**src/rtl/mannix_ddr_line_writer.sv**
```systemverilog
// mannix_ddr_line_writer
//
// Write-back stage behind the memory farm's DDR write-request port. Line
// write requests (LINE_WIDTH bits) are queued in a FIFO_DEPTH-entry FIFO and
// issued one at a time to the DDR controller as: address phase (aw), BEATS
// data beats of DDR_DATA_WIDTH bits (w, least-significant slice first) and a
// write response (b). A one-cycle wr_done pulse follows each response.
//
// Optional feature macro: MANNIX_DDR_WR_MASK_EN
//   defined   - wr_req_mask port exists, byte enables are stored per entry and
//               drive ddr_w_strb beat by beat
//   undefined - no mask port/storage, ddr_w_strb is all ones during data beats
//
// Ports
//   clk, rst                    clock, synchronous active-high reset
//   wr_req_valid/ready          upstream request handshake
//   wr_req_addr/data(/mask)     upstream line address, data (byte enables)
//   wr_done                     one-cycle pulse per completed line
//   ddr_aw_*                    burst address channel (len = BEATS-1)
//   ddr_w_*                     burst data channel
//   ddr_b_valid/ready/err       write response channel
//   err_clr, err_sticky         sticky error (misaligned address or DDR error)
//   busy                        FIFO non-empty or a line in flight
module mannix_ddr_line_writer #(
    parameter int ADDR_WIDTH     = 32,
    parameter int LINE_WIDTH     = 256,
    parameter int DDR_DATA_WIDTH = 64,
    parameter int FIFO_DEPTH     = 4
) (
    input  logic                          clk,
    input  logic                          rst,
    input  logic                          wr_req_valid,
    output logic                          wr_req_ready,
    input  logic [ADDR_WIDTH-1:0]         wr_req_addr,
    input  logic [LINE_WIDTH-1:0]         wr_req_data,
`ifdef MANNIX_DDR_WR_MASK_EN
    input  logic [LINE_WIDTH/8-1:0]       wr_req_mask,
`endif
    output logic                          wr_done,
    output logic                          ddr_aw_valid,
    input  logic                          ddr_aw_ready,
    output logic [ADDR_WIDTH-1:0]         ddr_aw_addr,
    output logic [7:0]                    ddr_aw_len,
    output logic                          ddr_w_valid,
    input  logic                          ddr_w_ready,
    output logic [DDR_DATA_WIDTH-1:0]     ddr_w_data,
    output logic [DDR_DATA_WIDTH/8-1:0]   ddr_w_strb,
    output logic                          ddr_w_last,
    input  logic                          ddr_b_valid,
    input  logic                          ddr_b_err,
    output logic                          ddr_b_ready,
    input  logic                          err_clr,
    output logic                          err_sticky,
    output logic                          busy
);

    localparam int BEATS  = LINE_WIDTH / DDR_DATA_WIDTH;
    localparam int STRB_W = DDR_DATA_WIDTH / 8;
    localparam int OFF_W  = $clog2(LINE_WIDTH / 8);
    localparam int PTR_W  = $clog2(FIFO_DEPTH);
    localparam int BEAT_W = (BEATS > 1) ? $clog2(BEATS) : 1;

    localparam logic [PTR_W:0]    DEPTH_C   = (PTR_W + 1)'(FIFO_DEPTH);
    localparam logic [BEAT_W-1:0] LAST_BEAT = BEAT_W'(BEATS - 1);

    typedef enum logic [1:0] {ST_IDLE, ST_ADDR, ST_DATA, ST_RESP} state_t;

    state_t state_reg, state_next;
    logic [BEAT_W-1:0] beat_reg, beat_next;
    logic [PTR_W-1:0]  wr_ptr_reg, rd_ptr_reg;
    logic [PTR_W:0]    count_reg, count_next;
    logic              push, pop, b_fire;

    // FIFO storage: written on push, read into the working registers on pop
    logic [ADDR_WIDTH-1:0] addr_mem [FIFO_DEPTH];
    logic [LINE_WIDTH-1:0] data_mem [FIFO_DEPTH];
    logic [LINE_WIDTH-1:0] work_data_reg;
    logic [DDR_DATA_WIDTH-1:0] data_beats [BEATS];

    logic                      aw_valid_reg, w_valid_reg, w_last_reg, b_ready_reg;
    logic                      wr_done_reg, err_sticky_reg, busy_reg;
    logic [ADDR_WIDTH-1:0]     aw_addr_reg;
    logic [DDR_DATA_WIDTH-1:0] w_data_reg;
    logic [STRB_W-1:0]         w_strb_reg;

    // Ready comes from the registered count, so a pop in the same cycle never
    // frees a slot early; it is also held low while reset is asserted.
    assign wr_req_ready = !rst && (count_reg != DEPTH_C);
    assign push         = wr_req_valid && wr_req_ready;
    assign count_next   = count_reg + {{PTR_W{1'b0}}, push} - {{PTR_W{1'b0}}, pop};

    always_ff @(posedge clk) begin
        if (push) begin
            addr_mem[wr_ptr_reg] <= wr_req_addr;
            data_mem[wr_ptr_reg] <= wr_req_data;
        end
        if (pop) begin
            work_data_reg <= data_mem[rd_ptr_reg];
        end
    end

    always_ff @(posedge clk) begin
        if (rst) begin
            wr_ptr_reg <= '0;
            rd_ptr_reg <= '0;
            count_reg  <= '0;
            state_reg  <= ST_IDLE;
            beat_reg   <= '0;
        end else begin
            if (push) wr_ptr_reg <= wr_ptr_reg + PTR_W'(1);
            if (pop)  rd_ptr_reg <= rd_ptr_reg + PTR_W'(1);
            count_reg <= count_next;
            state_reg <= state_next;
            beat_reg  <= beat_next;
        end
    end

    always_comb begin
        state_next = state_reg;
        beat_next  = beat_reg;
        pop        = 1'b0;
        b_fire     = 1'b0;
        unique case (state_reg)
            ST_IDLE: begin
                if (count_reg != '0) begin
                    pop        = 1'b1;
                    beat_next  = '0;
                    state_next = ST_ADDR;
                end
            end
            ST_ADDR: begin
                if (ddr_aw_ready) state_next = ST_DATA;
            end
            ST_DATA: begin
                if (ddr_w_ready) begin
                    if (beat_reg == LAST_BEAT) state_next = ST_RESP;
                    else                       beat_next  = beat_reg + BEAT_W'(1);
                end
            end
            ST_RESP: begin
                if (ddr_b_valid) begin
                    b_fire     = 1'b1;
                    state_next = ST_IDLE;
                end
            end
            default: state_next = ST_IDLE;
        endcase
    end

    // Beat k of the working line is slice k, least-significant first
    for (genvar gi = 0; gi < BEATS; gi++) begin : g_beats
        assign data_beats[gi] = work_data_reg[gi*DDR_DATA_WIDTH +: DDR_DATA_WIDTH];
    end

`ifdef MANNIX_DDR_WR_MASK_EN
    logic [LINE_WIDTH/8-1:0] mask_mem [FIFO_DEPTH];
    logic [LINE_WIDTH/8-1:0] work_mask_reg;
    logic [STRB_W-1:0]       strb_beats [BEATS];

    always_ff @(posedge clk) begin
        if (push) mask_mem[wr_ptr_reg] <= wr_req_mask;
        if (pop)  work_mask_reg <= mask_mem[rd_ptr_reg];
    end

    for (genvar gi = 0; gi < BEATS; gi++) begin : g_strb
        assign strb_beats[gi] = work_mask_reg[gi*STRB_W +: STRB_W];
    end
`endif

    // Outputs are registered from the next state, so each channel's valid
    // rises in the same cycle the FSM enters the matching state.
    always_ff @(posedge clk) begin
        if (rst) begin
            aw_valid_reg   <= 1'b0;
            w_valid_reg    <= 1'b0;
            w_last_reg     <= 1'b0;
            b_ready_reg    <= 1'b0;
            wr_done_reg    <= 1'b0;
            busy_reg       <= 1'b0;
            err_sticky_reg <= 1'b0;
            aw_addr_reg    <= '0;
            w_data_reg     <= '0;
            w_strb_reg     <= '0;
        end else begin
            aw_valid_reg <= (state_next == ST_ADDR);
            w_valid_reg  <= (state_next == ST_DATA);
            w_last_reg   <= (state_next == ST_DATA) && (beat_next == LAST_BEAT);
            b_ready_reg  <= (state_next == ST_RESP);
            wr_done_reg  <= b_fire;
            busy_reg     <= (count_next != '0) || (state_next != ST_IDLE);
            // Low address bits below line granularity are dropped on the bus
            if (pop) begin
                aw_addr_reg <= {addr_mem[rd_ptr_reg][ADDR_WIDTH-1:OFF_W], OFF_W'(0)};
            end
            w_data_reg <= (state_next == ST_DATA) ? data_beats[beat_next] : '0;
`ifdef MANNIX_DDR_WR_MASK_EN
            w_strb_reg <= (state_next == ST_DATA) ? strb_beats[beat_next] : '0;
`else
            w_strb_reg <= (state_next == ST_DATA) ? '1 : '0;
`endif
            // A new error event wins over a clear in the same cycle
            if ((pop && (|addr_mem[rd_ptr_reg][OFF_W-1:0])) || (b_fire && ddr_b_err)) begin
                err_sticky_reg <= 1'b1;
            end else if (err_clr) begin
                err_sticky_reg <= 1'b0;
            end
        end
    end

    assign ddr_aw_valid = aw_valid_reg;
    assign ddr_aw_addr  = aw_addr_reg;
    assign ddr_aw_len   = 8'(BEATS - 1);
    assign ddr_w_valid  = w_valid_reg;
    assign ddr_w_data   = w_data_reg;
    assign ddr_w_strb   = w_strb_reg;
    assign ddr_w_last   = w_last_reg;
    assign ddr_b_ready  = b_ready_reg;
    assign wr_done      = wr_done_reg;
    assign err_sticky   = err_sticky_reg;
    assign busy         = busy_reg;

endmodule

```
**config.mk**
```make
export PLATFORM = ihp-sg13g2
export DESIGN_NAME = mannix_ddr_line_writer
export DESIGN_NICKNAME = d
export VERILOG_FILES = /design/src/rtl/mannix_ddr_line_writer.sv
export SDC_FILE = /design/constraint.sdc
export NUM_CORES = 1
export LEC_CHECK = 0
export ABC_AREA = 1
export BUFFER_PORTS_ARGS = -buffer_cell sg13g2_buf_2
export CAP_MARGIN = 10
export CORE_MARGIN = 20
export CORE_UTILIZATION = 35
export CTS_BUF_LIST = sg13g2_buf_8
export CTS_CLUSTER_SIZE = 6
export DETAILED_ROUTE_END_ITERATION = 8
export PLACE_DENSITY_LB_ADDON = 0.05
export SYNTH_ARGS = -nofsm -noshare
export SYNTH_HDL_FRONTEND = slang
export SYNTH_SLANG_ARGS = --single-unit
```
**constraint.sdc**
```tcl
create_clock -name clk -period 1.4 [get_ports clk]
set_clock_uncertainty 0.2 [all_clocks]
set_input_delay 0.14 -clock clk [delete_from_list [all_inputs] [get_ports clk]]
set_output_delay 0.14 -clock clk [all_outputs]
set_load 0.02 [all_outputs]
```
# After elaboration in Yosys (flattened, before gate mapping)

Memories as Yosys holds them, arrays and structs flattened. A register that Yosys moved wholly into a read port is not among the register bits.
Cells that the tools add are included.

Equal/unequal tests: 9
Order comparisons: 1
Add/sub/neg operators: 5
Multiplexer cells: 24
Bitwise gates (word level): 2
Reduce and logical (&&, ||, !) cells: 15

Operators by type and width:

| operator                                            | number |
|---|---|
| binary-select mux 64 bit (select 2 bit)             | 1 |
| two-way mux 64 bit                                  | 2 |
| two-way mux 2 bit                                   | 10 |
| equality test 2 bit, second input constant          | 6 |
| two-way mux 1 bit                                   | 8 |
| two-way mux 8 bit                                   | 1 |
| one-hot mux 2 bit (4 select lines)                  | 1 |
| adder 2 x 1 -> 2 bit, second input constant         | 3 |
| nonzero test 3 bit                                  | 2 |
| logical AND 1 bit                                   | 5 |
| OR reduction 5 bit                                  | 1 |
| equality test 2 x 1 -> 1 bit, second input constant | 2 |
| one-hot mux 2 bit (2 select lines)                  | 1 |
| nonzero test 2 bit                                  | 2 |
| adder 3 x 1 -> 3 bit                                | 1 |
| >= comparator 3 bit, second input constant          | 1 |
| != test 3 bit, second input constant                | 1 |
| inverter 2 -> 3 bit                                 | 1 |
| subtractor 3 x 1 -> 3 bit                           | 1 |
| logical NOT 2 bit                                   | 1 |
| logical OR 1 bit                                    | 2 |
| OR reduction 2 bit                                  | 1 |
| logical NOT 1 bit                                   | 1 |
| inverter 1 bit                                      | 1 |

Output and inout port bits: 120
Input bits: 296
Memories kept: 2
RAM bits: 1,152
Word-level logic and storage cells: 73
Bits in registers: 117

Memories:

| memory   | depth | bits a word | read ports | clocked after Yosys merged registers in | wr ports | line | source |
|---|---|---|---|---|---|---|---|
| data_mem | 4     | 256         | 1          | 1                                       | 1        | 76   | `logic [LINE_WIDTH-1:0] data_mem [FIFO_DEPTH];` |
| addr_mem | 4     | 32          | 1          | 1                                       | 1        | 75   | `logic [ADDR_WIDTH-1:0] addr_mem [FIFO_DEPTH];` |

# Logic depth before layout (Yosys ltp)

Depth after elaboration: 8
Gate-level depth with buffers: 14
Depth with buffers taken out: 12

# Worst setup path before layout

Ideal clock, no wire load.

Path kind: flip-flop to flip-flop
Start: register count_reg[1]
End: register w_data_reg[57], in the netlist ddr_w_data[57]
Setup slack: -0.018 ns
Cell stages (with the launch flop): 14
Buffers on the path: 5
Data arrival time: 1.093 ns
Clock period less this slack: 1.418 ns
Library setup time: 0.124 ns
Data required time: 1.076 ns
Cell sequence: dfrbpq_1 buf_8 nor2_2 nand2_2 nand2_2 buf_8 inv_4 nor3_2 buf_8 buf_8 buf_8 a21oi_1 o21ai_1 a21oi_2

Longest elaborated chain between the ends: 7
Elaborated cells between the ends (all ways): 12
Classes of those cells: 1 x eq/ne; 7 x mux; 2 x bitwise; 2 x reduce/logical

RTL lines:

| what                                                   | line | source |
|---|---|---|
| from (decl)                                            | 71   | `logic [PTR_W:0] count_reg, count_next;` |
| from (signal assigned)                                 | 112  | `count_reg <= count_next;` |
| nonzero test 3 bit (*)                                 | 125  | `if (count_reg != '0) begin` |
| two-way mux 2 bit                                      | 125  |  |
| one-hot mux 2 bit (2 select lines)                     | 123  | `unique case (state_reg)` |
| inverter 2 -> 3 bit (implied by the code)              | 195  | `w_data_reg <= (state_next == ST_DATA) ? data_beats[beat_next] : '0;` |
| binary-select mux 64 bit (select 2 bit)                | 195  |  |
| two-way mux 64 bit (implied by the code) (2 in series) | 195  |  |
| to (signal assigned)                                   | 195  |  |
| to (decl)                                              | 83   | `logic [DDR_DATA_WIDTH-1:0] w_data_reg;` |

Every way passes the cells marked *; elsewhere a longest branch is shown, timed or not. The select of a mux whose other input is x is not followed.
A chain may end at the register's enable or synchronous reset.

# Worst setup path in the final report

Start: register state_reg[1]
End: register w_data_reg[31], in the netlist ddr_w_data[31]

Longest elaborated chain between the ends: 6
Elaborated cells between the ends (all ways): 18
Classes of those cells: 4 x eq/ne; 10 x mux; 2 x bitwise; 2 x reduce/logical

RTL lines:

| what                                                                                            | line     | source |
|---|---|---|
| from (decl)                                                                                     | 68       | `state_t state_reg, state_next;` |
| from (signal assigned)                                                                          | 113      | `state_reg <= state_next;` |
| equality test 2 bit (tied with other cells)                                                     | 123      |  |
| one-hot mux 2 bit (2 select lines) or two-way mux 2 bit (tied branches)                         | 123, 135 |  |
| inverter 2 -> 3 bit (implied by the code) or one-hot mux 2 bit (4 select lines) (tied branches) | 195, 123 |  |
| binary-select mux 64 bit (select 2 bit) or equality test 2 bit (tied branches)                  | 195      |  |
| two-way mux 64 bit (implied by the code) or inverter 1 bit (tied branches)                      | -        |  |
| two-way mux 64 bit (implied by the code) or OR reduction 2 bit (tied branches)                  | -        |  |

Several ways; a longest one is shown, not always the timed one. The select of a mux whose other input is x is not followed.

==> impl_metrics.json <==
{
  "clk-insertion-delay-late_ns": 0.52,
  "setup_ws_ns": -0.369,
  "cp-end-kind": "flop",
  "synth.avg_cell_area_um2": 16.8,
  "largest_register_ffs": 1024,
  "min_path_type": "primary input to flop",
  "worstSetupPathType": "flop to flop",
  "initial_core_util": 0.352,
  "wl_um": 345000,
  "synth.distinct_cells": 32,
  "ioPinCount": 416,
  "startpoint": "state_reg[1]",
  "yosysTopAreaCell": "dfrbpq_1",
  "die_area_mm2": 0.411,
  "numPlacedInstances": 10100,
  "netlist_instances": 7522,
  "final_cell_mix": "1759 x o21ai_1, 1677 x nand2_1, 1521 x tiehi",
  "place.gp.congestion": 0.521,
  "grt_max_degree": 17,
  "final_cell_count_no_fill": 10900,
  "swShare": 0.265,
  "max_cap_violations": 0,
  "cp_max_fo": 7,
  "die_w_um": 641,
  "synth-seq-area-share": 0.589,
  "synth-seq-cells": 1519,
  "clkPwrFrac": 0.191,
  "fin_util": 0.471,
  "n_fill_cell": 21500,
  "register_area_mm2": 0.0744,
  "cts_buffer_depth": 4,
  "fp-row-count": 158,
  "fin_crit_ns": 1.77,
  "ir_drop_uv": 32000,
  "power.density_mw_per_mm2": 942,
  "yosys_warnings": 1,
  "gr-total-overflow": 0,
  "status": "complete, but fails checks",
  "pwr-share-seq": 0.534,
  "nWellTaps": 0,
  "initialDrtViolationCount": 2545,
  "drv_fanout": 1,
  "area_growth_pct": 33.6,
  "grt.total_usage": 0.105,
  "reg2reg_from": "state_reg[1]",
  "drv_slew": 0,
  "core_area_mm2": 0.359,
  "hp-start": "ddr_w_ready",
  "cts_sinks": 1519,
  "antenna_found_initial": 11,
  "fin_total_pwr_uw": 159000,
  "drc_errors": 0,
  "violations": "fanout limit, setup timing",
  "fp.dieH_um": 641,
  "drive_above_1_share": 0.151,
  "drtAntennaViolNets": 0,
  "synth_top_area_share": 0.589,
  "rsz0062_at_grt": "yes",
  "hold_viol": 0,
  "combPwrFrac": 0.275,
  "dr.pass1.iters": 5,
  "worst_pin_slew_ns": 0.469,
  "grt_pass1_wl_um": 492000,
  "p_int_uw": 117000,
  "root_buffer": "buf_8",
  "vias": 58700,
  "cts.reportedPaths.clkPinSlew_ns": 0.03,
  "port_buffers": 402,
  "ys_top_cells_by_area": "dfrbpq_1 59%, o21ai_1 13%, nand2_1 9.7%",
  "num-nets-final": 11200,
  "drt-vias-per-instance": 5.37,
  "p_sw_uw": 42100,
  "pre_cts_slack_ns": -0.666,
  "h-tree-depth": 6,
  "final_common_cell": "o21ai_1",
  "cts_inserted_buffers": 335,
  "grt_pass1_vias": 61500,
  "netlist_area_mm2": 0.126,
  "p_leak_uw": 12.9,
  "wire_per_inst_um": 31.6,
  "start_kind": "flop",
  "finalCritPeriodShare": 1.26,
  "multi_input_area_mm2": 0.0413,
  "crit_required_ns": 1.59,
  "relSlewSlack": 0.813,
  "crit_arrival_ns": 1.96,
  "dp.final_hpwl_um": 276000,
  "cts_tree": "built",
  "setup_viol_count_final": 1375,
  "max_freq_mhz": 565
}
routing by layer:
metal	track usage	wire [um]
Metal4	0.0000297	4210
Metal3	0.182	162000
Metal5	0.00102	946
Metal2	0.243	178000
final timing paths:
kind,endpoint,slack [ns],cells after the start
worst max-delay path,ddr_w_data[31],-0.37,17
worst min-delay path,ddr_b_ready,0.05,7
worst max register to register,ddr_w_data[31],-0.37,17
worst min register to register,addr_mem[3][13],0.08,2
power by group through the flow:
stage | logic (uW) | registers, uW | clock network [uW]
after global placement | 39100 | 85600 | 0
after floorplan | 23000 | 83000 | 0
after detailed placement | 39300 | 85700 | 0
after CTS | 43400 | 85200 | 30800
final | 43700 | 85000 | 30500
after global routing | 48700 | 86200 | 32600
stage by stage:
step / hold WS (ns) / TNS, ns / area, um2
final: 0.0508 / -179.57 / 169000
after detailed placement: 0.0792 / -289.18 / 149000
after global routing: -0.0369 / -369.38 / 169000
after global placement: 0.0753 / -205.93 / 149000
after CTS: -0.102 / -162.84 / 167000
after floorplan: 0.0510 / 0 / 137000
synth_stat cells, drive strengths merged:
cell type,n
dfrbpq,1519
a21oi,704
mux2,27
nand2,1687
buf,614
nor2,17
nand2b,157
xnor2,1
nor3,6
or4,1
nand4,1
tiehi,1
nor4,4
a22oi,28
o21ai,1759
nor2b,2
and2,1
inv,658
a21o,256
tielo,1
nand3b,3
nand3,75
kinds of logic (layout without fill, tap and decap cells):
family	count (synthesis)	after routing	synth area share
AOI/OAI and AO/OA	2747	2747	0.205
other	2	1534	0.000115
xor gates and xnor gates	1	1	0.000115
buffers and inverters	1272	3151	0.0854
muxes	27	27	0.00388
and+or+nand+nor	1954	1954	0.116
DFF	1519	1519	0.589
worst max-delay path, cell delays in order (launching register included):
cell and delay, ns:
dfrbpq_2 0.19, inv_2 0.03, nor2_2 0.05, buf_2 0.08, a21oi_2 0.05, nor3_2 0.15, buf_8 0.13, buf_8 0.08
buf_16 0.07, inv_16 0.04, buf_16 0.07, buf_16 0.07, buf_16 0.08, buf_16 0.07, buf_16 0.07, nand2b_1 0.03
nand3_1 0.09, a21oi_1 0.09
cell type report:
type,count,area share
Sequential cell,1519,0.441
Multi-Input combinational cell,4729,0.245
Timing Repair Buffer,2154,0.180
Tie cell,1532,0.0658
Clock buffer,337,0.0471
Inverter,658,0.0215
Clock inverter,2,0.0000967
Antenna cell,2,0.0000645
what timing repair did:
item / CTS / global route
hold endpoints to repair: 1193 / 14
hold buffers: 448 / 8
pin swaps: 40 / 57
endpoints found under the setup margin: 1492 / 1552
resized for setup: 269 / 195
setup buffers: 39 / 47
Note: power is estimated with default switching activity, not from simulation.
